[src/rtl/prog_loader.sv]
`default_nettype none
// prog_loader: framed byte-stream boot loader. Fills the core's program memory from
// SYNC/LEN/payload/CHK frames, verifies the checksum and releases the core reset on success.
module prog_loader #(
    parameter int         MEM_DEPTH = 32,
    parameter int         ADDR_W    = 5,
    parameter logic [7:0] SYNC_BYTE = 8'hA5,
    parameter int         TIMEOUT   = 1000,
    parameter int         TO_W      = 16
) (
    input  logic              clk,
    input  logic              rst_n,
    input  logic [7:0]        in_data,
    input  logic              in_valid,
    output logic              in_ready,
    output logic              mem_we,
    output logic [ADDR_W-1:0] mem_addr,
    output logic [7:0]        mem_wdata,
    output logic              cpu_rst_n,
    output logic              busy,
    output logic              err
);

    typedef enum logic [2:0] {
        S_IDLE  = 3'd0,
        S_LEN   = 3'd1,
        S_DATA  = 3'd2,
        S_CSUM  = 3'd3,
        S_CHECK = 3'd4,
        S_RUN   = 3'd5,
        S_ERR   = 3'd6
    } state_t;

    localparam logic [7:0]      DEPTH_B = 8'(MEM_DEPTH);
    localparam logic [TO_W-1:0] TO_LAST = TO_W'(TIMEOUT - 1);
    localparam bit              TO_EN   = (TIMEOUT != 0);

    state_t              state_q, state_d;
    logic [7:0]          rem_q, rem_d;
    logic [ADDR_W-1:0]   addr_q, addr_d;
    logic [7:0]          sum_q, sum_d;
    logic [TO_W-1:0]     to_q, to_d;
    logic                in_ready_q, in_ready_d;
    logic                mem_we_q, mem_we_d;
    logic [ADDR_W-1:0]   mem_addr_q, mem_addr_d;
    logic [7:0]          mem_wdata_q, mem_wdata_d;
    logic                cpu_rst_n_q, cpu_rst_n_d;
    logic                busy_q, busy_d;
    logic                err_q, err_d;
    logic                accept;

    assign accept = in_valid & in_ready_q;

    always_comb begin
        state_d     = state_q;
        rem_d       = rem_q;
        addr_d      = addr_q;
        sum_d       = sum_q;
        to_d        = '0;
        mem_we_d    = 1'b0;
        mem_addr_d  = mem_addr_q;
        mem_wdata_d = mem_wdata_q;
        err_d       = err_q;

        unique case (state_q)
            S_IDLE, S_RUN, S_ERR: begin
                if (accept && (in_data == SYNC_BYTE)) begin
                    state_d = S_LEN;
                    err_d   = 1'b0;
                end
            end
            S_LEN: begin
                if (accept) begin
                    if ((in_data != 8'd0) && (in_data <= DEPTH_B)) begin
                        state_d = S_DATA;
                        rem_d   = in_data;
                        addr_d  = '0;
                        sum_d   = '0;
                    end else begin
                        state_d = S_ERR;
                    end
                end
            end
            S_DATA: begin
                // SYNC_BYTE is plain payload here: no mid-frame resync.
                if (accept) begin
                    mem_we_d    = 1'b1;
                    mem_addr_d  = addr_q;
                    mem_wdata_d = in_data;
                    addr_d      = addr_q + ADDR_W'(1);
                    sum_d       = sum_q + in_data;
                    rem_d       = rem_q - 8'd1;
                    if (rem_q == 8'd1) begin
                        state_d = S_CSUM;
                    end
                end
            end
            S_CSUM: begin
                if (accept) begin
                    sum_d   = sum_q + in_data;
                    state_d = S_CHECK;
                end
            end
            S_CHECK: begin
                state_d = (sum_q == 8'd0) ? S_RUN : S_ERR;
            end
            default: begin
                state_d = S_IDLE;
            end
        endcase

        // An accepted byte always wins over an expiring idle counter.
        if ((state_q inside {S_LEN, S_DATA, S_CSUM}) && !accept) begin
            to_d = to_q + TO_W'(1);
            if (TO_EN && (to_q == TO_LAST)) begin
                state_d = S_ERR;
            end
        end

        if (state_d == S_ERR) begin
            err_d = 1'b1;
        end

        in_ready_d  = (state_d != S_CHECK);
        cpu_rst_n_d = (state_d == S_RUN);
        busy_d      = (state_d inside {S_LEN, S_DATA, S_CSUM, S_CHECK});
    end

    always_ff @(posedge clk or negedge rst_n) begin
        if (!rst_n) begin
            state_q     <= S_IDLE;
            rem_q       <= '0;
            addr_q      <= '0;
            sum_q       <= '0;
            to_q        <= '0;
            in_ready_q  <= 1'b0;
            mem_we_q    <= 1'b0;
            mem_addr_q  <= '0;
            mem_wdata_q <= '0;
            cpu_rst_n_q <= 1'b0;
            busy_q      <= 1'b0;
            err_q       <= 1'b0;
        end else begin
            state_q     <= state_d;
            rem_q       <= rem_d;
            addr_q      <= addr_d;
            sum_q       <= sum_d;
            to_q        <= to_d;
            in_ready_q  <= in_ready_d;
            mem_we_q    <= mem_we_d;
            mem_addr_q  <= mem_addr_d;
            mem_wdata_q <= mem_wdata_d;
            cpu_rst_n_q <= cpu_rst_n_d;
            busy_q      <= busy_d;
            err_q       <= err_d;
        end
    end

    assign in_ready  = in_ready_q;
    assign mem_we    = mem_we_q;
    assign mem_addr  = mem_addr_q;
    assign mem_wdata = mem_wdata_q;
    assign cpu_rst_n = cpu_rst_n_q;
    assign busy      = busy_q;
    assign err       = err_q;

endmodule
`default_nettype wire
[config.mk]
export PLATFORM = asap7
export DESIGN_NAME = prog_loader
export DESIGN_NICKNAME = d
export VERILOG_FILES = /design/src/rtl/prog_loader.sv
export SDC_FILE = /design/constraint.sdc
export NUM_CORES = 1
export LEC_CHECK = 0
export ABC_AREA = 1
export BUFFER_PORTS_ARGS = -buffer_cell BUFx2_ASAP7_75t_R
export CAP_MARGIN = 20
export CORE_ASPECT_RATIO = 1.75
export CORE_MARGIN = 1
export CORE_UTILIZATION = 60
export CORNER = TC
export DETAILED_ROUTE_END_ITERATION = 6
export HOLD_SLACK_MARGIN = 3.0
export PLACE_DENSITY_LB_ADDON = 0.25
export SETUP_SLACK_MARGIN = 30.0
export SYNTH_ARGS = -nofsm -noshare
export SYNTH_HDL_FRONTEND = slang
export SYNTH_SLANG_ARGS = --single-unit
[constraint.sdc]
# times in ps, capacitances in fF
create_clock -name clk -period 635 [get_ports clk]
set_input_delay 31.75 -clock clk [delete_from_list [all_inputs] [get_ports clk]]
set_output_delay 31.75 -clock clk [all_outputs]
set_load 0.5 [all_outputs]
[asap7_excerpts/config.mk]
# Some lines of asap7/config.mk
# A value set with ?= is a default, which the design's own settings replace.
export DONT_USE_CELLS          = *x1p*_ASAP7* *xp*_ASAP7*
export DONT_USE_CELLS          += SDF* ICG*
export IO_PLACER_H             ?= M4
export IO_PLACER_V             ?= M5
export MIN_ROUTING_LAYER       ?= M2
export MIN_CLK_ROUTING_LAYER   ?= M4
export MAX_ROUTING_LAYER       ?= M7
[asap7_excerpts/tech.lef]
# Some lines of asap7/lef/asap7_tech_1x_201209.lef
LAYER M1
  TYPE ROUTING ;
  DIRECTION VERTICAL ;
  PITCH 0.036 ;
  WIDTH 0.018 ;
END M1
LAYER M2
  TYPE ROUTING ;
  DIRECTION HORIZONTAL ;
  WIDTH 0.018 ;
  PITCH 0.045 0.036 ;
END M2
LAYER M3
  TYPE ROUTING ;
  DIRECTION VERTICAL ;
  PITCH 0.036 ;
  WIDTH 0.018 ;
END M3
LAYER M4
  TYPE ROUTING ;
  DIRECTION HORIZONTAL ;
  PITCH 0.048 ;
  WIDTH 0.024 ;
END M4
LAYER M5
  TYPE ROUTING ;
  DIRECTION VERTICAL ;
  PITCH 0.048 ;
  WIDTH 0.024 ;
END M5
LAYER M6
  TYPE ROUTING ;
  DIRECTION HORIZONTAL ;
  PITCH 0.064 ;
  WIDTH 0.032 ;
END M6
LAYER M7
  TYPE ROUTING ;
  DIRECTION VERTICAL ;
  PITCH 0.064 ;
  WIDTH 0.032 ;
  TYPE ROUTING ;
  DIRECTION VERTICAL ;
END M7
# Some lines of asap7/lef/asap7sc7p5t_28_R_1x_220121a.lef
SITE asap7sc7p5t
  CLASS CORE ;
  SIZE 0.054 BY 0.270 ;
END asap7sc7p5t
[asap7_excerpts/setRC.tcl]
# Some lines of asap7/setRC.tcl
# Resistance in kohm and capacitance in fF, per um of wire. Final timing uses extracted values instead.
set_layer_rc -layer M2 -resistance 4.62311E-02 -capacitance 1.84542E-01
set_layer_rc -layer M3 -resistance 3.63251E-02 -capacitance 1.53955E-01
set_layer_rc -layer M4 -resistance 2.03083E-02 -capacitance 1.89434E-01
set_layer_rc -layer M5 -resistance 1.93005E-02 -capacitance 1.71593E-01
set_layer_rc -layer M6 -resistance 1.18619E-02 -capacitance 1.76146E-01
set_layer_rc -layer M7 -resistance 1.25311E-02 -capacitance 1.47030E-01
set_wire_rc -signal -resistance 3.23151E-02 -capacitance 1.73323E-01
set_wire_rc -clock -resistance 5.13971E-02 -capacitance 1.44549E-01
[asap7_excerpts/cells.lib]
/* Excerpt of the cell library that the flow read, with its values unchanged. It holds, for a
   selection of cell families, the type with the most total area after synthesis. It also covers
   part of the worst setup path after layout. Some of that path's arcs have their delay table, with
   only the index points near the path's slews and loads. All files have the units and conditions of
   the first. Other cells, attributes and tables are omitted. */
/* asap7/lib/NLDM/asap7sc7p5t_AO_RVT_TT_nldm_211120.lib.gz */
library (asap7sc7p5t_AO_RVT_TT_nldm_211120) {
  delay_model : table_lookup;
  capacitive_load_unit (1,ff);
  leakage_power_unit : "1pW";
  time_unit : "1ps";
  voltage_unit : "1V";
  input_threshold_pct_fall : 50;
  input_threshold_pct_rise : 50;
  nom_temperature : 25;
  nom_voltage : 0.7;
  output_threshold_pct_fall : 50;
  output_threshold_pct_rise : 50;
  slew_lower_threshold_pct_fall : 10;
  slew_lower_threshold_pct_rise : 10;
  slew_upper_threshold_pct_fall : 90;
  slew_upper_threshold_pct_rise : 90;
  operating_conditions (PVT_0P7V_25C) {
    process : 1;
    temperature : 25;
    voltage : 0.7;
  }
  cell (AO21x1_ASAP7_75t_R) {
    area : 0.08748;
    leakage_power () {
      value : 121.333;
    }
    pin (Y) {
      direction : output;
      function : "(A1 * A2) + (B)";
    }
    pin (A1) {
      direction : input;
      capacitance : 0.556025;
    }
    pin (A2) {
      direction : input;
      capacitance : 0.57002;
    }
    pin (B) {
      direction : input;
      capacitance : 0.570737;
    }
  }
}
/* asap7/lib/NLDM/asap7sc7p5t_INVBUF_RVT_TT_nldm_220122.lib.gz */
library (asap7sc7p5t_INVBUF_RVT_TT_nldm_211120) {
  lu_table_template (delay_template_7x7_x1) {
    variable_1 : input_net_transition;
    variable_2 : total_output_net_capacitance;
  }
  cell (BUFx3_ASAP7_75t_R) {
    area : 0.08748;
    pin (Y) {
      direction : output;
      function : "A";
      timing () {
        related_pin : "A";
        timing_sense : positive_unate;
        timing_type : combinational;
        cell_rise (delay_template_7x7_x1) {
          index_1 ("40, 80");
          index_2 ("11.52, 23.04, 46.08");
          values ( \
            "40.228, 55.5787, 85.9752", \
            "47.4627, 62.842, 93.3083" \
          );
        }
      }
    }
    pin (A) {
      direction : input;
      capacitance : 0.62959;
    }
  }
}
/* asap7/lib/NLDM/asap7sc7p5t_OA_RVT_TT_nldm_211120.lib.gz */
library (asap7sc7p5t_OA_RVT_TT_nldm_211120) {
  lu_table_template (delay_template_7x7_x1) {
    variable_1 : input_net_transition;
    variable_2 : total_output_net_capacitance;
  }
  cell (OAI21x1_ASAP7_75t_R) {
    area : 0.11664;
    leakage_power () {
      value : 140.085;
    }
    pin (Y) {
      direction : output;
      function : "(!A1 * !A2) + (!B)";
      timing () {
        related_pin : "A1";
        timing_sense : negative_unate;
        timing_type : combinational;
        cell_fall (delay_template_7x7_x1) {
          index_1 ("40, 80, 160, 320");
          index_2 ("1.44, 2.88");
          values ( \
            "16.0822, 21.3603", \
            "20.3794, 27.0943", \
            "25.7636, 34.7543", \
            "31.8729, 44.2144" \
          );
        }
      }
    }
    pin (A1) {
      direction : input;
      capacitance : 1.1124;
    }
    pin (A2) {
      direction : input;
      capacitance : 0.952497;
    }
    pin (B) {
      direction : input;
      capacitance : 1.25069;
    }
  }
}
/* asap7/lib/NLDM/asap7sc7p5t_SEQ_RVT_TT_nldm_220123.lib */
library (asap7sc7p5t_SEQ_RVT_TT_nldm_220123) {
  lu_table_template (delay_template_7x7) {
    variable_1 : input_net_transition;
    variable_2 : total_output_net_capacitance;
  }
  cell (DFFASRHQNx1_ASAP7_75t_R) {
    area : 0.37908;
    leakage_power () {
      value : 288.555;
    }
    pin (QN) {
      direction : output;
      function : "IQN";
      timing () {
        related_pin : "CLK";
        timing_sense : non_unate;
        timing_type : rising_edge;
        cell_fall (delay_template_7x7) {
          index_1 ("10, 20, 40");
          index_2 ("11.52, 23.04");
          values ( \
            "103.994, 142.767", \
            "107.359, 146.133", \
            "113.046, 151.79" \
          );
        }
      }
    }
    pin (CLK) {
      direction : input;
      capacitance : 0.462899;
    }
    pin (D) {
      direction : input;
      capacitance : 0.561679;
    }
    pin (RESETN) {
      direction : input;
      capacitance : 0.73979;
    }
    pin (SETN) {
      direction : input;
      capacitance : 1.07945;
    }
    ff (IQN,IQNN) {
      clear : "!SETN";
      clocked_on : "CLK";
      next_state : "!D";
      preset : "!RESETN";
    }
  }
}
/* asap7/lib/NLDM/asap7sc7p5t_SIMPLE_RVT_TT_nldm_211120.lib.gz */
library (asap7sc7p5t_SIMPLE_RVT_TT_nldm_211120) {
  lu_table_template (delay_template_7x7_x1) {
    variable_1 : input_net_transition;
    variable_2 : total_output_net_capacitance;
  }
  cell (NAND2x1_ASAP7_75t_R) {
    area : 0.08748;
    leakage_power () {
      value : 91.2355;
    }
    pin (Y) {
      direction : output;
      function : "(!A) + (!B)";
      timing () {
        related_pin : "B";
        timing_sense : negative_unate;
        timing_type : combinational;
        cell_rise (delay_template_7x7_x1) {
          index_1 ("5, 10, 20, 40");
          index_2 ("1.44, 2.88");
          values ( \
            "11.4826, 17.3441", \
            "13.1686, 19.0423", \
            "16.7799, 22.6515", \
            "22.5123, 29.8862" \
          );
        }
        cell_fall (delay_template_7x7_x1) {
          index_1 ("20, 40, 80");
          index_2 ("1.44, 2.88, 5.76");
          values ( \
            "13.1088, 17.7457, 25.9856", \
            "16.8992, 23.1671, 32.7547", \
            "21.3879, 30.0204, 43.0511" \
          );
        }
      }
    }
    pin (A) {
      direction : input;
      capacitance : 0.990183;
    }
    pin (B) {
      direction : input;
      capacitance : 0.990331;
    }
  }
  cell (NAND2x2_ASAP7_75t_R) {
    area : 0.1458;
    pin (Y) {
      direction : output;
      function : "(!A) + (!B)";
      timing () {
        related_pin : "A";
        timing_sense : negative_unate;
        timing_type : combinational;
        cell_rise (delay_template_7x7_x1) {
          index_1 ("80, 160");
          index_2 ("2.88, 5.76");
          values ( \
            "34.6813, 43.8463", \
            "47.9293, 60.3941" \
          );
        }
      }
    }
    pin (A) {
      direction : input;
      capacitance : 1.92205;
    }
    pin (B) {
      direction : input;
      capacitance : 2.03952;
    }
  }
  cell (NOR2x1_ASAP7_75t_R) {
    area : 0.08748;
    leakage_power () {
      value : 82.0628;
    }
    pin (Y) {
      direction : output;
      function : "(!A * !B)";
      timing () {
        related_pin : "B";
        timing_sense : negative_unate;
        timing_type : combinational;
        cell_rise (delay_template_7x7_x1) {
          index_1 ("20, 40, 80");
          index_2 ("0.72, 1.44");
          values ( \
            "12.2779, 15.8252", \
            "15.6756, 20.4139", \
            "19.9003, 26.358" \
          );
        }
      }
    }
    pin (A) {
      direction : input;
      capacitance : 1.00136;
    }
    pin (B) {
      direction : input;
      capacitance : 1.01718;
    }
  }
}
### The excerpt's cells in the synthesized netlist

Instances and area:

| library cell | count | area (um^2) |
|---|---|---|
| DFFASRHQNx1 | 58 | 21.987 |
| NAND2x1 | 56 | 4.899 |
| OAI21x1 | 35 | 4.082 |
| NOR2x1 | 44 | 3.849 |
| AO21x1 | 34 | 2.974 |
| NAND2x2 | 5 | 0.729 |
| BUFx3 | 2 | 0.175 |
| other types (27) | 180 | 16.009 |
| all cells | 414 | 54.704 |

### Slew, load and delay along the final worst setup path

With extracted wires. A load is pins plus wire; the timer also models wire resistance, so a delay can differ from the table's value at that load.

| start of the path | value |
|---|---|
| path kind | reg2reg |
| clock arrival at the launching flip-flop | 61.1 ps |

Arc by arc:

| library cell | timing arc | edge in and out | input wire delay (ps) | input transition (ps) | fanout | load capacitance (fF) | cell delay (ps) | arrival at the output (ps) |
|---|---|---|---|---|---|---|---|---|
| DFFASRHQNx1 | CLK -> QN | rise -> fall | 0.0 | 21.2 | 10 | 11.77 | 108.2 | 169.3 |
| NAND2x2 | A -> Y | fall -> rise | 0.9 | 97.8 | 4 | 4.99 | 44.7 | 214.9 |
| NOR2x2 | B -> Y | rise -> fall | 0.3 | 49.0 | 9 | 7.23 | 30.9 | 246.1 |
| NAND2x1 | B -> Y | fall -> rise | 0.5 | 36.4 | 2 | 1.93 | 23.9 | 270.5 |
| BUFx3 | A -> Y | rise -> rise | 0.1 | 42.2 | 28 | 26.50 | 56.2 | 326.8 |
| OAI21x1 | A1 -> Y | rise -> fall | 8.0 | 91.9 | 2 | 2.44 | 26.0 | 360.8 |
| NOR2x1 | B -> Y | fall -> rise | 0.1 | 31.2 | 1 | 1.17 | 16.8 | 377.7 |
| NAND2x1 | B -> Y | rise -> fall | 0.1 | 20.2 | 2 | 2.25 | 15.7 | 393.5 |
| NAND2x1 | B -> Y | fall -> rise | 0.2 | 19.8 | 2 | 1.74 | 17.9 | 411.6 |
| NOR2x1 | A -> Y | rise -> fall | 0.1 | 22.6 | 1 | 0.74 | 14.3 | 426.0 |

| at the end point | value |
|---|---|
| data arrival time | 426.1 ps |
| data required time | 691.3 ps |
| slack | 265.2 ps |

==> run_results.csv <==
group,metric,value,unit
synthesis,yosysTopAreaCell,"DFFASRHQNx1",
synthesis,synth_cell_types,34,
grt,grt_max_degree,59,
hold_path,hold_start,"in_data[1]",
floorplanning,die_area,135,um^2
clock_network,clk_pin_slew,23,ps
placement,port_buffers,28,
critical_path,cp_max_fo,28,
timing,rsz0062_at_grt,"false",
clock_network,root_buffer,"BUFx4",
pwr,total_power,0.538,mW
synthesis,ys_seq_area_share,40.2,%
route,num_vias,3564,
clock_network,clock_sinks,58,
hold_path,holdPathStages,4,
clock_network,postCtsResizedCells,0,
timing,setup_viol,0,
synthesis,postSynthCellCount,414,
clock_network,clk_latency,62,ps
route,ant_nets,0,
cells_and_area,antenna_cells,0,
timing,min_period,370,ps
critical_path,rr_startpoint,"state_q[2]$_DFF_PN0_",
route,drcViolationCount,0,
timing,fin_crit_sh,58.2,%
synthesis,synth_area_leaders,"DFFASRHQNx1 40%, NAND2x1 9.0%, OAI21x1 7.5%",
synthesis,synth_warnings,1,
route,drt_pass1_iterations,3,
timing,maxSlewHeadroom,22.4,%
clock_network,postCtsSetupBuffers,0,
floorplanning,core_area,89.2,um^2
route,routed_wl,934,um
floorplanning,die_w,9.22,um
pwr,p_leak,38.7,nW
synthesis,synth_area_per_cell,0.132,um^2
floorplanning,die_h,14.6,um
pwr,p_sw_share,44.6,%
synthesis,ys_async_sr_fraction,100,%
placement,dp_cells,582,
grt,gr-usage-all-layers,9.20,%
floorplanning,start_util,61.3,%
pwr,p_clk_share,14.5,%
run,max_cap_violations,0,
critical_path,crit_path_start_kind,"flip-flop",
critical_path,path_class,"flip-flop to flip-flop",
route,wl_per_cell,1.56,um
clock_network,cts_buffers,9,
route,drt_first_iter_violations,40,
hold_path,holdPathEnd,"mem_wdata[1]$_DFFE_PN0P_",
floorplanning,ios,29,
synthesis,synth-seq-cells,58,
clock_network,holdBufCountCts,0,
synthesis,syn_area,54.7,um^2
route,wl_m4,57,um
pwr,p_int,0.298,mW
route,viasPerCell,5.96,
clock_network,h-tree-depth,3,
timing,drv_slew,0,
placement,gp_congestion,0.560,
timing,hold_viol_final,0,
route,wl_m3,551,um
grt,grt_pass1_wl,1.59,mm
pwr,power_frac_seq,32.0,%
critical_path,ff2ff_setup_slack,265,ps
critical_path,r2r_cells,9,
route,m2_length,293,um
timing,finClkSkew,4.20,ps
pwr,combPwrFrac,53.5,%
clock_network,clk_path_buf_depth,2,
hold_path,holdCritPathClass,"primary input to flip-flop",
pwr,ir_drop,2.72,mV
cells_and_area,area_delta_synth_final,14.4,%
cells_and_area,nets,515,
run_status,status,"finished clean",
synthesis,netlist.area_leader.share,40.2,%
cells_and_area,drive_gt1_share,19.2,%
placement,dp_hpwl,742,um
cells_and_area,fin_cells,598,
timing,fmax,2700,MHz
synthesis,synth_top_flop_cell,"DFFASRHQNx1",
critical_path,cp-end-kind,"flip-flop",
clock_network,cts_tree,"built",
pwr,p_per_area,8600,nW/um^2
grt,grt-ovfl-total,0,
timing,worst_pin_slew,248,ps
floorplanning,std_cell_rows,46,
critical_path,critPathArrivalTime,426,ps
pwr,power.switching,0.240,mW
timing,tns,0,ps
critical_path,r2r-end,"cpu_rst_n$_DFF_PN0_",
grt,grt_pass1_vias,3557,
critical_path,required,691,ps
## registers in the layout, summed over array words and instances, names as in the netlist, 3 cells and up
signal / cells
to_q: 16
state_q: 3
addr_q: 5
mem_wdata: 8
mem_addr: 5
sum_q: 8
rem_q: 8
## how the worst max path moves through the flow
| stage | startpoint | endpoint | slack, ps | cells past startpoint |
|---|---|---|---|---|
| floorplan | sum_q[0]$_DFFE_PN0P_ | sum_q[6]$_DFFE_PN0P_ | 306 | 11 |
| global placement | state_q[2]$_DFF_PN0_ | addr_q[3]$_DFFE_PN0P_ | 277 | 9 |
| detailed placement | state_q[2]$_DFF_PN0_ | busy$_DFF_PN0_ | 270 | 9 |
| CTS | state_q[2]$_DFF_PN0_ | cpu_rst_n$_DFF_PN0_ | 269 | 9 |
| global route | state_q[2]$_DFF_PN0_ | cpu_rst_n$_DFF_PN0_ | 252 | 9 |
| finish | state_q[2]$_DFF_PN0_ | cpu_rst_n$_DFF_PN0_ | 265 | 9 |
## area by class of cell
class	count	area, um^2
Clock buffer	10	1.09
Tie cell	58	2.54
Multi-Input combinational cell	269	28.2
Sequential cell	58	22.0
Tap cell	92	2.68
Timing Repair Buffer	29	2.13
Clock inverter	6	0.496
Fill cell	516	26.6
Inverter	76	3.46
## kinds of logic after synthesis
logic type | count (synthesis) | share of synthesized area, %
compound gates | 93 | 18.0
xor+xnor | 13 | 3.81
buf+inv | 86 | 8.13
fa+ha+maj | 4 | 1.36
other cells | 1 | 0.0800
flops | 58 | 40.2
simple gates | 159 | 28.5
## worst max-delay path: stages (launching register included)
cell and delay, ps:
DFFASRHQNx1 108, NAND2x2 45, NOR2x2 31, NAND2x1 24
BUFx3 56, OAI21x1 26, NOR2x1 17, NAND2x1 16
NAND2x1 18, NOR2x1 14
## cells in the final DEF (no fill, tap or decap), drive strengths merged, types with 2 or more instances in the layout
| master | instances |
|---|---|
| OA21 | 9 |
| NOR2 | 46 |
| NOR3 | 6 |
| TIEHI | 58 |
| OR3 | 4 |
| INV | 82 |
| OAI22 | 2 |
| XNOR2 | 4 |
| AOI21 | 11 |
| NAND3 | 9 |
| AND2 | 9 |
| AO21 | 34 |
| OAI21 | 35 |
| DFFASRHQN | 58 |
| OR2 | 4 |
| BUF | 39 |
| OR4 | 2 |
| NAND2 | 61 |
| AND4 | 4 |
| FA | 3 |
| AND3 | 14 |
| XOR2 | 9 |
## metal layers
layer / global-route usage [%] / share of wire [%] / up-vias
M7: 0 / 0 / -
M6: 0 / 0 / 0
M5: 2.99 / 3.3 / 0
M4: 2.54 / 6.1 / 32
M3: 22.4 / 59 / 138
M2: 16.3 / 31 / 1982
M1: - / - / 1412
## power by group through the flow
stage,Combinational (mW),Clock [mW],Sequential [mW]
final,0.288,0.0779,0.172
after global routing,0.304,0.0815,0.175
after CTS,0.289,0.0784,0.172
after detailed placement,0.288,0,0.175
after global placement,0.284,0,0.175
after floorplan,0.259,0,0.168
## cell usage after synthesis, types with 3 or more instances
cell type    instances
AND2x2               8
AND3x1              13
AND4x1               4
AO21x1              34
AOI21x1             11
BUFx2                6
DFFASRHQNx1         58
FAx1                 3
INVx1               68
INVx2                7
NAND2x1             56
NAND2x2              5
NAND3x1              9
NOR2x1              44
NOR3x1               6
OA21x2               9
OAI21x1             35
OR2x2                4
OR3x1                4
XNOR2x2              4
XOR2x2               9
## through the flow
stage                     setup slack (ps)  utilization, %  hold slack (ps)  instance area (um^2)
after floorplan                        306               -             10.6                  57.2
after global placement                 277            68.4             59.5                  61.0
after detailed placement               270            68.4             58.8                  61.0
after CTS                              269            70.2             14.9                  62.6
after global routing                   252            70.2             15.1                  62.6
final                                  265            70.2             16.6                  62.6
No activity file was read; power rests on OpenSTA's default activity.
